===== src/rtl/s10077_readout_seq.sv =====
// s10077_readout_seq: S10077 line-sensor frame sequencer.
// Drives SENSOR_CLK/ST, then turns synchronized EOC/EOS edges into pixel strobes and frame status.
module s10077_readout_seq #(
    parameter int DIV       = 8,
    parameter int NPIX      = 1024,
    parameter int MIN_INTEG = 6,
    parameter int TIMEOUT   = 4096
) (
    input  logic        FPGA_CLK,
    input  logic        FPGA_RST,
    input  logic        START,
    input  logic        ABORT,
    input  logic        FREE_RUN,
    input  logic [20:0] INTEG_CLKS,
    input  logic        EOC,
    input  logic        EOS,
    output logic        SENSOR_CLK,
    output logic        ST,
    output logic        BUSY,
    output logic        PIX_STB,
    output logic [10:0] PIX_IDX,
    output logic        FRAME_DONE,
    output logic [10:0] FRAME_LEN,
    output logic        OVF,
    output logic        TIMEOUT_ERR
);
    localparam int DW = (DIV > 1) ? $clog2(DIV) : 1;
    typedef enum logic [1:0] {IDLE, ARM, INTEG, READ} state_t;
    state_t state_q, state_d;
    logic [DW-1:0] div_q;
    logic sclk_q, last, sclk_rise;
    logic [2:0] eoc_q, eos_q;
    logic eoc_e_q, eos_e_q;
    logic [20:0] integ_q, integ_d, cnt_q, cnt_d;
    logic [10:0] pix_q, pix_d, idx_q, idx_d, len_q, len_d;
    logic st_q, st_d, stb_q, stb_d, done_q, done_d, ovf_q, ovf_d, to_q, to_d;
    assign last      = div_q == DW'(DIV - 1);
    assign sclk_rise = last && !sclk_q;
    always_ff @(posedge FPGA_CLK) begin
        if (FPGA_RST) begin
            div_q   <= '0;
            sclk_q  <= 1'b0;
            eoc_q   <= '0;
            eos_q   <= '0;
            eoc_e_q <= 1'b0;
            eos_e_q <= 1'b0;
        end else begin
            div_q   <= last ? '0 : div_q + 1'b1;
            sclk_q  <= sclk_q ^ last;
            eoc_q   <= {eoc_q[1:0], EOC};
            eos_q   <= {eos_q[1:0], EOS};
            eoc_e_q <= eoc_q[1] & ~eoc_q[2];
            eos_e_q <= eos_q[1] & ~eos_q[2];
        end
    end
    always_comb begin
        state_d = state_q;
        integ_d = integ_q;
        cnt_d   = cnt_q;
        pix_d   = pix_q;
        idx_d   = idx_q;
        len_d   = len_q;
        st_d    = st_q;
        ovf_d   = ovf_q;
        stb_d   = 1'b0;
        done_d  = 1'b0;
        to_d    = 1'b0;
        if (ABORT) begin
            state_d = IDLE;
            st_d    = 1'b0;
        end else begin
            case (state_q)
                IDLE: if (START || FREE_RUN) begin
                    state_d = ARM;
                    integ_d = (INTEG_CLKS < 21'(MIN_INTEG)) ? 21'(MIN_INTEG) : INTEG_CLKS;
                    pix_d   = '0;
                    ovf_d   = 1'b0;
                end
                ARM: if (sclk_rise) begin
                    state_d = INTEG;
                    st_d    = 1'b1;
                    cnt_d   = '0;
                end
                INTEG: if (sclk_rise) begin
                    if (cnt_q == integ_q - 21'd1) begin
                        state_d = READ;
                        st_d    = 1'b0;
                        cnt_d   = '0;
                    end else cnt_d = cnt_q + 21'd1;
                end
                READ: begin
                    if (eoc_e_q) begin
                        if (pix_q < 11'(NPIX)) begin
                            stb_d = 1'b1;
                            idx_d = pix_q;
                            pix_d = pix_q + 11'd1;
                        end else ovf_d = 1'b1;
                    end
                    // EOS takes precedence over a timeout expiring on the same cycle
                    if (eos_e_q) begin
                        done_d  = 1'b1;
                        len_d   = pix_d;
                        state_d = IDLE;
                    end else if (sclk_rise) begin
                        if (cnt_q == 21'(TIMEOUT - 1)) begin
                            to_d    = 1'b1;
                            state_d = IDLE;
                        end else cnt_d = cnt_q + 21'd1;
                    end
                end
            endcase
        end
    end
    always_ff @(posedge FPGA_CLK) begin
        if (FPGA_RST) begin
            state_q <= IDLE;
            integ_q <= '0;
            cnt_q   <= '0;
            pix_q   <= '0;
            idx_q   <= '0;
            len_q   <= '0;
            st_q    <= 1'b0;
            stb_q   <= 1'b0;
            done_q  <= 1'b0;
            ovf_q   <= 1'b0;
            to_q    <= 1'b0;
        end else begin
            state_q <= state_d;
            integ_q <= integ_d;
            cnt_q   <= cnt_d;
            pix_q   <= pix_d;
            idx_q   <= idx_d;
            len_q   <= len_d;
            st_q    <= st_d;
            stb_q   <= stb_d;
            done_q  <= done_d;
            ovf_q   <= ovf_d;
            to_q    <= to_d;
        end
    end
    assign SENSOR_CLK  = sclk_q;
    assign ST          = st_q;
    assign BUSY        = state_q != IDLE;
    assign PIX_STB     = stb_q;
    assign PIX_IDX     = idx_q;
    assign FRAME_DONE  = done_q;
    assign FRAME_LEN   = len_q;
    assign OVF         = ovf_q;
    assign TIMEOUT_ERR = to_q;
endmodule


===== config.mk =====
export PLATFORM = ihp-sg13g2
export DESIGN_NAME = s10077_readout_seq
export DESIGN_NICKNAME = d
export VERILOG_FILES = /design/src/rtl/s10077_readout_seq.sv
export SDC_FILE = /design/constraint.sdc
export NUM_CORES = 1
export LEC_CHECK = 0
export ABC_AREA = 1
export BUFFER_PORTS_ARGS = -buffer_cell sg13g2_buf_2
export CAP_MARGIN = 25
export CORE_MARGIN = 20
export CORE_UTILIZATION = 38
export DETAILED_ROUTE_END_ITERATION = 10
export SLEW_MARGIN = 20
export SYNTH_ARGS = -nofsm -noshare
export SYNTH_HDL_FRONTEND = slang
export SYNTH_SLANG_ARGS = --single-unit

===== constraint.sdc =====
create_clock -name FPGA_CLK -period 3.2 [get_ports FPGA_CLK]
set_clock_uncertainty 0.15 [all_clocks]
set_input_delay 0.64 -clock FPGA_CLK [delete_from_list [all_inputs] [get_ports FPGA_CLK]]
set_output_delay 0.64 -clock FPGA_CLK [all_outputs]
set_load 0.005 [all_outputs]

==> results.md, run 1 <==
* Outcome: complete, but fails checks
* Failing checks: fanout limit
* Warnings from Yosys at 1
* Starting density of the core at 39.6%
* CTS Buf Count at 17
* Core area at 22500 µm²
* First-pass DRT Iterations at 4
* Worst vdd ir at 3.85 mV
* Gr usage total at 6.06%
* Placed cell area at 10100 µm²
* Hold Crit Class: reg2reg
* Final min period at 2.77 ns
* Syn Area/Cell at 14.8 µm²
* Top cells by area, synth: dfrbpq_1 (52%), nand2_1 (9.6%), a21oi_1 (6.0%)
* P_sw at 484 µW
* Wirelength, routed at 16000 µm
* Final max-slew violation count at 0
* Most frequent cells in the layout: nand2_1 (118), dfrbpq_1 (94), tiehi (94)
* Max Fclk at 361 MHz
* GP Congestion at 0.497
* Cell Area, Synth at 8910 µm²
* Top_reg_cell synth: dfrbpq_1
* # clock sinks at 94
* Vias per cell at 5.31
* CTS Buffer Depth at 2
* CTS resizes at 0
* Die area at 37300 µm²
* Final #Nets at 807
* Fillcell total at 1358
* Leakage at 773 nW
* Power consumption at 2.94 mW
* CTS tree: done
* Combinational Power Share at 6.2%
* Unrepaired setup endpoints after global routing: no
* Post-synthesis sequential element count at 94
* Sequential power share at 56.2%
* CP cell instances: nor2_2, nand4_1, nor3_2, nand4_1, nor3_2, nand3_1, nor3_2, nand3_1, nor2_1, nand2_1, nand2_1, nand2_1, nand2_1, nand3_1, nand2_2, nand3_1, nand2_2, buf_1, nor2b_1
* Slew @ Worst Pin at 0.321 ns
* Proportion of power drawn by the clock network at 37.6%
* Setup Viol. Count Final at 0
* Hold Violations, Final at 0
* CP endpoint kind: register
* DIE HEIGHT at 193 µm
* Taps Inserted at 0
* Post-synthesis sequential area ratio at 51.7%
* Crit-path max cell delay at 0.21 ns
* Largest net degree at the start of global routing at 17
* Worst skew pair latency at 0.30 ns
* Synth cell types at 27
* Total congestion overflow at 0
* PortBufs at 56
* Commonest non-fill, non-tap cell in the layout: nand2_1
* Kind of critical path: reg2reg
* Max-fanout violation count at 1
* Antenna violations before repair at 0
* CP Launch Type: register
* Synth area leader: dfrbpq_1
* Design Area, Final at 10900 µm²
* Slowest stage cell, crit path: dfrbpq_1
* IO Pins at 57
* Routed via count at 4138
* Max_slew headroom at 87.2%
* Post-DRT Antenna Nets at 0
* Share of layout cells above drive strength 1 at 10.8%
* Area Overhead vs Synth at 22.2%
* Worst path required time at 3.23 ns
* Post-DP HPWL at 12900 µm
* Cells after Synth at 601
* Max-Cap Viols at 0
* FP Rows at 39
* Yosys top cell area share at 51.7%
* Net Sw Frac at 16.5%
* DRC Markers at 0
* Iteration-0 DRC count of the detailed router at 182
* Critical path arrival at 2.80 ns
* Post-cts hold buffer count at 0
* Vias in the first global route at 4219
* Clock-pin slew on the worst setup and hold paths at 0.03 ns
* Die Span X at 193 µm
* Root Buffer: buf_8
* # diodes at 0
* Worst R2R Setup Slack at 0.43 ns
* Setup Fix Bufs, Post-CTS at 0
* Internal at 2.45 mW
* Global-route wire length before repair at 25600 µm
* Setup TNS at 0 ns
* PwrDens at 270 nW/µm²
* Drt wl/cell at 20.5 µm
* Critical Path Fanout Max at 8
* Period Utilization, post-route at 86.7%
* Clock H-tree levels at 4
==> registers in the layout, indices dropped and copies added (netlist names) <==
register and cells:
FRAME_DONE 1, FRAME_LEN 11, OVF 1, PIX_IDX 11, PIX_STB 1, SENSOR_CLK 1, ST 1, TIMEOUT_ERR 1
cnt_q 21, div_q 3, eoc_e_q 1, eoc_q 3, eos_e_q 1, eos_q 3, integ_q 21, pix_q 11
state_q 2
==> logic make-up (layout without fill, tap and decap cells) <==
kind of cell,after synthesis,in the layout,share of synthesized area [%]
buffers and inverters,96,181,6.72
AND/OR/NAND/NOR,271,271,25.0
flip-flops,94,94,51.7
XOR/XNOR,35,35,5.70
other,1,94,0.0814
AO/OA/AOI/OAI,104,104,10.8
==> final timing paths <==
path / from / end / cells after the start
worst max-delay path: integ_q[0]$_SDFFE_PP0P_ / cnt_q[6]$_SDFFE_PP0P_ / 19
worst min-delay path: eos_q[2]$_SDFF_PP0_ / eos_e_q$_SDFF_PP0_ / 1
worst max register to register: integ_q[0]$_SDFFE_PP0P_ / cnt_q[6]$_SDFFE_PP0P_ / 19
worst min register to register: eos_q[2]$_SDFF_PP0_ / eos_e_q$_SDFF_PP0_ / 1
==> power groups by stage <==
stage | combinational (mW) | sequential (mW) | clock (mW)
6_report | 0.182 | 1.65 | 1.10
3_3_place_gp | 0.173 | 1.66 | 0
3_5_place_dp | 0.177 | 1.66 | 0
4_1_cts | 0.178 | 1.65 | 1.13
5_1_grt | 0.208 | 1.65 | 1.17
2_1_floorplan | 0.136 | 1.66 | 0
==> metal layers <==
layer / wire length [µm] / part of all wire, % / up-vias / GRT usage (%)
Metal1: - / - / 2277 / -
Metal3: 6830 / 43 / 62 / 9.29
Metal5: 0 / 0 / - / 0
Metal2: 8830 / 55 / 1799 / 15.6
Metal4: 305 / 1.9 / 0 / 0.0603
==> final cells by class <==
type,count,area (µm²),area share (%)
flip-flops and latches,94,4600,42.3
multi-input cells,410,3700,34.0
clock buffers,17,749,6.88
repair buffers,85,719,6.60
tie cells,94,682,6.27
inverters,77,421,3.87
clock inverters,2,10.9,0.100
==> critical path, delay by kind of cell (launching register included) <==
| family | cells | cell delay [ns] |
|---|---|---|
| AND/OR/NAND/NOR | 18 | 2.10 |
| flip-flops | 1 | 0.21 |
| buffers and inverters | 1 | 0.19 |
==> cell usage after synthesis (7+ instances only) <==
master and count:
nand2_1 118, dfrbpq_1 94, inv_1 76, a21oi_1 59, nor2_1 56, o21ai_1 37, xnor2_1 32, nor2b_1 31
nand3_1 22, buf_1 16, nand4_1 12, nor4_1 8, a22oi_1 7, nor3_1 7
==> stage by stage <==
step	setup WS (ns)	hold WS [ns]	cells	util [%]
after floorplan	0.904	0.0715	694	-
after global placement	0.405	0.0758	757	44.9
after detailed placement	0.239	0.0791	757	44.9
after CTS	0.210	0.0877	776	48.3
after global routing	0.0809	0.0940	779	48.4
final	0.427	0.0860	779	48.4
Note: power is estimated with default switching activity, not from simulation.
==> run 2: changes to the inputs <==
- GPL_TIMING_DRIVEN: unset -> 0
==> results.md, run 2 (same netlist as run 1, synthesis figures left out) <==
* Outcome: complete, but fails checks
* Failing checks: fanout limit
* Hold Crit Class: reg2reg
* Final #Nets at 820 (+1.6%)
* Routed via count at 4239 (+2.4%)
* Hold Path Depth at 1 (unchanged)
* # diodes at 0 (unchanged)
* Cells after DPL at 769 (+1.6%)
* Vias per cell at 5.35 (+0.76%)
* Starting density of the core at 39.6% (unchanged)
* Max-Cap Viols at 0 (unchanged)
* Top flop regs: cnt_q: 21 flops, integ_q: 21 flops
* Final max-slew violation count at 0 (unchanged)
* CTS tree: done
* Kind of critical path: reg2reg
* Commonest non-fill, non-tap cell in the layout: nand2_1
* Design Area, Final at 11000 µm² (+1.4%)
* Most frequent cells in the layout: nand2_1 (118), dfrbpq_1 (94), tiehi (94)
* Worst R2R Setup Slack at 0.35 ns (-0.08 ns)
* Largest net degree at the start of global routing at 17 (unchanged)
* DRC Markers at 0 (unchanged)
* Setup TNS at 0 ns (unchanged)
* Final min period at 2.85 ns (+0.0796 ns)
* Core Util, Final at 49.0% (+0.65 points)
* Clock-pin slew on the worst setup and hold paths at 0.03 ns (about the same)
* FP Rows at 39 (unchanged)
* Critical Path Fanout Max at 8 (unchanged)
* Vias in the first global route at 4253 (+0.81%)
* Hold Violations, Final at 0 (unchanged)
* CTS Buffer Depth at 2 (unchanged)
* Worst R2R End: cnt_q[18]$_SDFFE_PP0P_
* Wirelength, routed at 17100 µm (+7.0%)
* Max-fanout violation count at 1 (unchanged)
* Worst skew pair latency at 0.30 ns (about the same)
* Place WS at 0.177 ns (-0.0623 ns)
* GP Congestion at 0.497 (-0.14%)
* CP endpoint kind: register
* Core area at 22500 µm² (unchanged)
* Unrepaired setup endpoints after global routing: no
* Reg2reg path depth at 23 (+4)
* Drt wl/cell at 21.6 µm (+5.3%)
* Taps Inserted at 0 (unchanged)
* Max_slew headroom at 85.6% (-1.6 points)
* CP Launch Type: register
* # clock sinks at 94 (unchanged)
* Period Utilization, post-route at 89.2% (+2.5 points)
* Die Span X at 193 µm (unchanged)
* Crit. Startpoint: integ_q[1]$_SDFFE_PP0P_
* Placed cell area at 10200 µm² (+1.2%)
* Worst vdd ir at 4.36 mV (+13%)
* Antenna violations before repair at 0 (unchanged)
* Slew @ Worst Pin at 0.362 ns (+0.0409 ns)
* Iteration-0 DRC count of the detailed router at 200 (+9.9%)
* Gr usage total at 6.44% (+0.37 points)
* CTS Buf Count at 17 (unchanged)
* Hold Crit Endpoint: eoc_e_q$_SDFF_PP0_
* Post-DRT Antenna Nets at 0 (unchanged)
* DIE HEIGHT at 193 µm (unchanged)
* Critical path arrival at 2.88 ns (+0.08 ns)
* Hold Startpoint: eoc_q[2]$_SDFF_PP0_
* PwrDens at 267 nW/µm² (-0.96%)
* Total congestion overflow at 0 (unchanged)
* Final Instance Count excl. Fillers at 792 (+1.7%)
* Worst path required time at 3.22 ns (about the same)
* Die area at 37300 µm² (unchanged)
* Global-route wire length before repair at 27200 µm (+6.3%)
* Fillcell total at 1316 (-3.1%)
* FF-to-FF Start: integ_q[1]$_SDFFE_PP0P_
* Root Buffer: buf_8
* Final WS setup at 0.347 ns (-0.0796 ns)
* IO Pins at 57 (unchanged)
* Leakage at 769 nW (-0.46%)
* First-pass DRT Iterations at 4 (unchanged)
* Clock H-tree levels at 4 (unchanged)
* Post-DP HPWL at 13900 µm (+8.1%)
* Share of layout cells above drive strength 1 at 11.1% (+0.33 points)
* Max Fclk at 351 MHz (-2.8%)
* Area Overhead vs Synth at 23.8%
* PortBufs at 55 (-1.8%)
* Setup Viol. Count Final at 0 (unchanged)
## run 2: cell count changes in the layout (fill, tap and decap cells not counted), sizes merged
| cell | before | now |
|---|---|---|
| buf | 102 | 115 |
## run 2: worst max-delay path by stage
stage	endpoint	slack, ns	depth (start not counted)
after global placement	cnt_q[6]$_SDFFE_PP0P_	0.49	20
after detailed placement	cnt_q[18]$_SDFFE_PP0P_	0.18	21
after floorplan	cnt_q[7]$_SDFFE_PP0P_	0.90	19
after global routing	cnt_q[18]$_SDFFE_PP0P_	0.03	23
after CTS	cnt_q[18]$_SDFFE_PP0P_	0.15	21
final	cnt_q[18]$_SDFFE_PP0P_	0.35	23
## run 2: layer usage
metal	vias up	global-route usage [%]	wire (µm)
Metal1	2301	-	-
Metal2	1854	16.5	9540
Metal3	82	9.94	7120
Metal4	2	0	401
Metal5	-	0	27
## run 2: worst max-delay path: stages (launching register included)
cell	delay (ns)
dfrbpq_1	0.21
nor2_2	0.09
nand4_1	0.11
buf_4	0.11
nor3_2	0.14
nand4_1	0.13
buf_4	0.12
nor3_2	0.11
nand3_1	0.11
buf_4	0.10
nor2_1	0.09
nand2_1	0.11
nand2_1	0.05
nand2_1	0.05
nand2_1	0.04
nand3_1	0.09
nor3_1	0.13
nand3_1	0.16
nand2_2	0.09
nand3_1	0.11
nand2_2	0.08
buf_8	0.09
buf_1	0.16
nor2b_1	0.08
## run 2: stage by stage
stage,power (mW),hold WS (ns)
floorplan,1.79,0.0715
global placement,1.84,0.0758
detailed placement,1.85,0.0775
CTS,2.96,0.0846
global route,3.04,0.0898
finish,2.95,0.0828
## run 2: power by group
group          internal, mW  switching, mW
clock                 0.750          0.350
sequential             1.63         0.0166
combinational        0.0769          0.121
total                  2.46          0.488
## run 2: final cells by class
class / count / area [µm²] / share of cell area (%)
plain buffers: 19 / 178 / 1.61
tie cells: 94 / 682 / 6.18
clock inverters: 2 / 10.9 / 0.0987
repair buffers: 79 / 688 / 6.23
multi-input cells: 410 / 3700 / 33.5
flip-flops and latches: 94 / 4600 / 41.7
clock buffers: 17 / 749 / 6.79
inverters: 77 / 421 / 3.81
## run 2: repair_timing
action,CTS,global route
hold buffers,0,0
gates resized for setup,0,0
endpoints found under the setup margin,0,16
setup buffers,0,4
hold endpoints to repair,0,0
==> run 3: changes to the inputs <==
- ABC_AREA: 1 -> unset
- CORE_UTILIZATION: 38 -> 59
- PLACE_DENSITY: unset -> 0.82
==> results.md, run 3 <==
* Total congestion overflow at 0 (unchanged)
* Most frequent cells after synthesis: dfrbpq_1 (94), nand2_1 (85), nor2_1 (61)
* Hold Crit Class: reg2reg
* Taps Inserted at 0 (unchanged)
* Setup Viol. Count Final at 0 (unchanged)
* Leakage at 332 nW (-57%)
* CTS Buffer Depth at 2 (unchanged)
* Clock-pin slew on the worst setup and hold paths at 0.04 ns (about the same)
* Global-route wire length before repair at 30300 µm (+11%)
* Post-synthesis xor/xnor area fraction at 7.20% (+1.5 points)
* Iteration-0 DRC count of the detailed router at 336 (+68%)
* P_sw at 413 µW (-15%)
* Main combinational cell family by area after synthesis: simple AND/OR/NAND/NOR gates
* Vias in the first global route at 4750 (+12%)
* Routed wire length on Metal4 at 1100 µm (+170%)
* PwrDens at 214 nW/µm² (-20%)
* Area Overhead vs Synth at 17.8%
* Fillcell total at 789 (-40%)
* Cells after Synth at 636 (+5.8%)
* Cell Area, Synth at 9880 µm² (+11%)
* Worst vdd ir at 4.57 mV (+4.8%)
* Proportion of power drawn by the clock network at 27.0% (-10 points)
* CTS tree: done
* Failing checks: fanout limit
* Routed via count at 4812 (+14%)
* Most instantiated library cell after synthesis: dfrbpq_1
* Starting density of the core at 61.3% (+22 points)
* Die area at 28700 µm² (-23%)
* Warnings from Yosys at 1 (unchanged)
* Top flop regs: cnt_q: 21 flops, integ_q: 21 flops
* Max-Cap Viols at 0 (unchanged)
* Post-synthesis sequential element count at 94 (unchanged)
* PortBufs at 54 (-1.8%)
* Simple-Gate Fraction of Synth Area at 28.2% (+3.1 points)
* Wirelength, routed at 19000 µm (+11%)
* Die Span X at 169 µm (-12%)
* CP Launch Type: register
* Setup Fix Bufs, Post-CTS at 0 (unchanged)
* GP Congestion at 0.523 (+5.3%)
* Final min period at 2.42 ns (-0.436 ns)
* Clock H-tree levels at 4 (unchanged)
* Final #Nets at 856 (+4.4%)
* Max_slew headroom at 83.8% (-1.7 points)
* Hold Slack at 0.0763 ns (-0.00652 ns)
* Hold Path Depth at 1 (unchanged)
* Most frequent cells in the layout: dfrbpq_1 (94), tiehi (94), nand2_1 (85)
* Root Buffer: buf_4
* Synth area leader: dfrbpq_1
* Power consumption at 2.49 mW (-16%)
* Hold Violations, Final at 0 (unchanged)
* DRC Markers at 0 (unchanged)
* Post-cts hold buffer count at 0 (unchanged)
* Metal2 WL at 10900 µm (+14%)
* Internal at 2.07 mW (-16%)
* Critical path arrival at 2.48 ns (-0.40 ns)
* Final Instance Count excl. Fillers at 828 (+4.5%)
* Compound-Gate Fraction of Synth Area at 9.29% (-1.5 points)
* First-pass DRT Iterations at 4 (unchanged)
* FP Rows at 33 (-15%)
* Reg2reg path depth at 11 (-52%)
* Max-fanout violation count at 1 (unchanged)
* Synth cell types at 37 (+37%)
* Vias per cell at 5.81 (+8.6%)
* Slew @ Worst Pin at 0.406 ns (+0.0434 ns)
* CTS resizes at 0 (unchanged)
* Core area at 16100 µm² (-28%)
* Syn Area/Cell at 15.5 µm² (+4.8%)
* Yosys top cell area share at 46.6% (-5.1 points)
* Unrepaired setup endpoints after global routing: no
* Sequential power share at 65.4% (+9.4 points)
* Net Sw Frac at 16.6% (+0.086 points)
* Post-synthesis sequential area ratio at 46.6% (-5.1 points)
* Final max-slew violation count at 0 (unchanged)
* Post-DRT Antenna Nets at 0 (unchanged)
* Share of layout cells above drive strength 1 at 11.7% (+0.60 points)
* Drt wl/cell at 23.0 µm (+6.5%)
* Max Fclk at 414 MHz (+18%)
* Period Utilization, post-route at 75.5% (-14 points)
* Top_reg_cell synth: dfrbpq_1
* Critical Path Fanout Max at 8 (unchanged)
* CP endpoint kind: register
* Cells after DPL at 809 (+5.2%)
* CTS Buf Count at 17 (unchanged)
* Metal3 WL at 7050 µm (-0.97%)
* Post-DP HPWL at 15300 µm (+10%)
* DIE HEIGHT at 169 µm (-12%)
* Top cells by area, synth: dfrbpq_1 (47%), nand2_1 (6.2%), a21oi_1 (5.3%)
* Largest net degree at the start of global routing at 17 (unchanged)
* Setup TNS at 0 ns (unchanged)
* Worst path required time at 3.27 ns (+0.05 ns)
* IO Pins at 57 (unchanged)
* Outcome: complete, but fails checks
* # clock sinks at 94 (unchanged)
* Combinational Power Share at 7.5% (+0.8 points)
* Kind of critical path: reg2reg
* Worst skew pair latency at 0.34 ns (+0.04 ns)
* Post-synthesis mux area share at 0.937% (+0.94 points)
* Gr usage total at 9.32% (+2.9 points)
* # diodes at 0 (unchanged)
* Antenna violations before repair at 0 (unchanged)
run 3: cell families (layout without fill, tap and decap cells):
logic type | after synthesis | count (layout)
simple gates | 312 | 312
compound gates | 98 | 98
flops | 94 | 94
buf+inv | 78 | 177
xor+xnor | 49 | 49
mux | 4 | 4
other cells | 1 | 94
run 3: worst max-delay path, cell delays in order (launching register included):
cell and delay [ns]:
dfrbpq_1 0.18, buf_8 0.08, nor4_2 0.27, nand4_1 0.17, buf_4 0.12, nor4_2 0.14
xnor2_1 0.13, nand4_1 0.26, nor4_2 0.36, buf_8 0.16, buf_1 0.18, nor3_1 0.09
run 3: worst paths after layout:
kind	from	endpoint	slack, ns
worst min-delay path	eoc_q[2]$_SDFF_PP0_	eoc_e_q$_SDFF_PP0_	0.08
worst min register to register	eoc_q[2]$_SDFF_PP0_	eoc_e_q$_SDFF_PP0_	0.08
worst max register to register	integ_q[0]$_SDFFE_PP0P_	cnt_q[14]$_SDFFE_PP0P_	0.78
worst max-delay path	integ_q[0]$_SDFFE_PP0P_	cnt_q[14]$_SDFFE_PP0P_	0.78
run 3: area by class of cell:
class	count	area (µm²)	area share (%)
buffer	57	650	5.58
clock buffer	17	392	3.37
clock inverter	2	10.9	0.0936
inverter	21	114	0.982
multi-input combinational	463	4500	38.7
sequential	94	4600	39.6
tie	94	682	5.86
timing repair buffer	80	679	5.83
run 3: power groups by stage:
stage / registers, mW / logic (mW) / clock network (mW)
after floorplan: 1.64 / 0.133 / 0
final: 1.63 / 0.188 / 0.672
after detailed placement: 1.64 / 0.183 / 0
after global placement: 1.64 / 0.170 / 0
after CTS: 1.63 / 0.184 / 0.681
after global routing: 1.63 / 0.207 / 0.725
run 3: per-stage QoR:
step,instance area (µm²),setup slack (ns),utilization [%]
2_1_floorplan,10600,1.37,-
3_3_place_gp,11000,0.975,68.6
3_5_place_dp,11200,0.756,69.7
4_1_cts,11600,0.768,72.2
5_1_grt,11600,0.667,72.2
6_report,11600,0.783,72.2
run 3: metal layers:
| metal | vias up | part of all wire [%] | GRT usage, % |
|---|---|---|---|
| Metal1 | 2507 | - | - |
| Metal2 | 2118 | 57 | 26.5 |
| Metal3 | 185 | 37 | 12.4 |
| Metal5 | - | 0.047 | 0 |
| Metal4 | 2 | 5.8 | 0.257 |
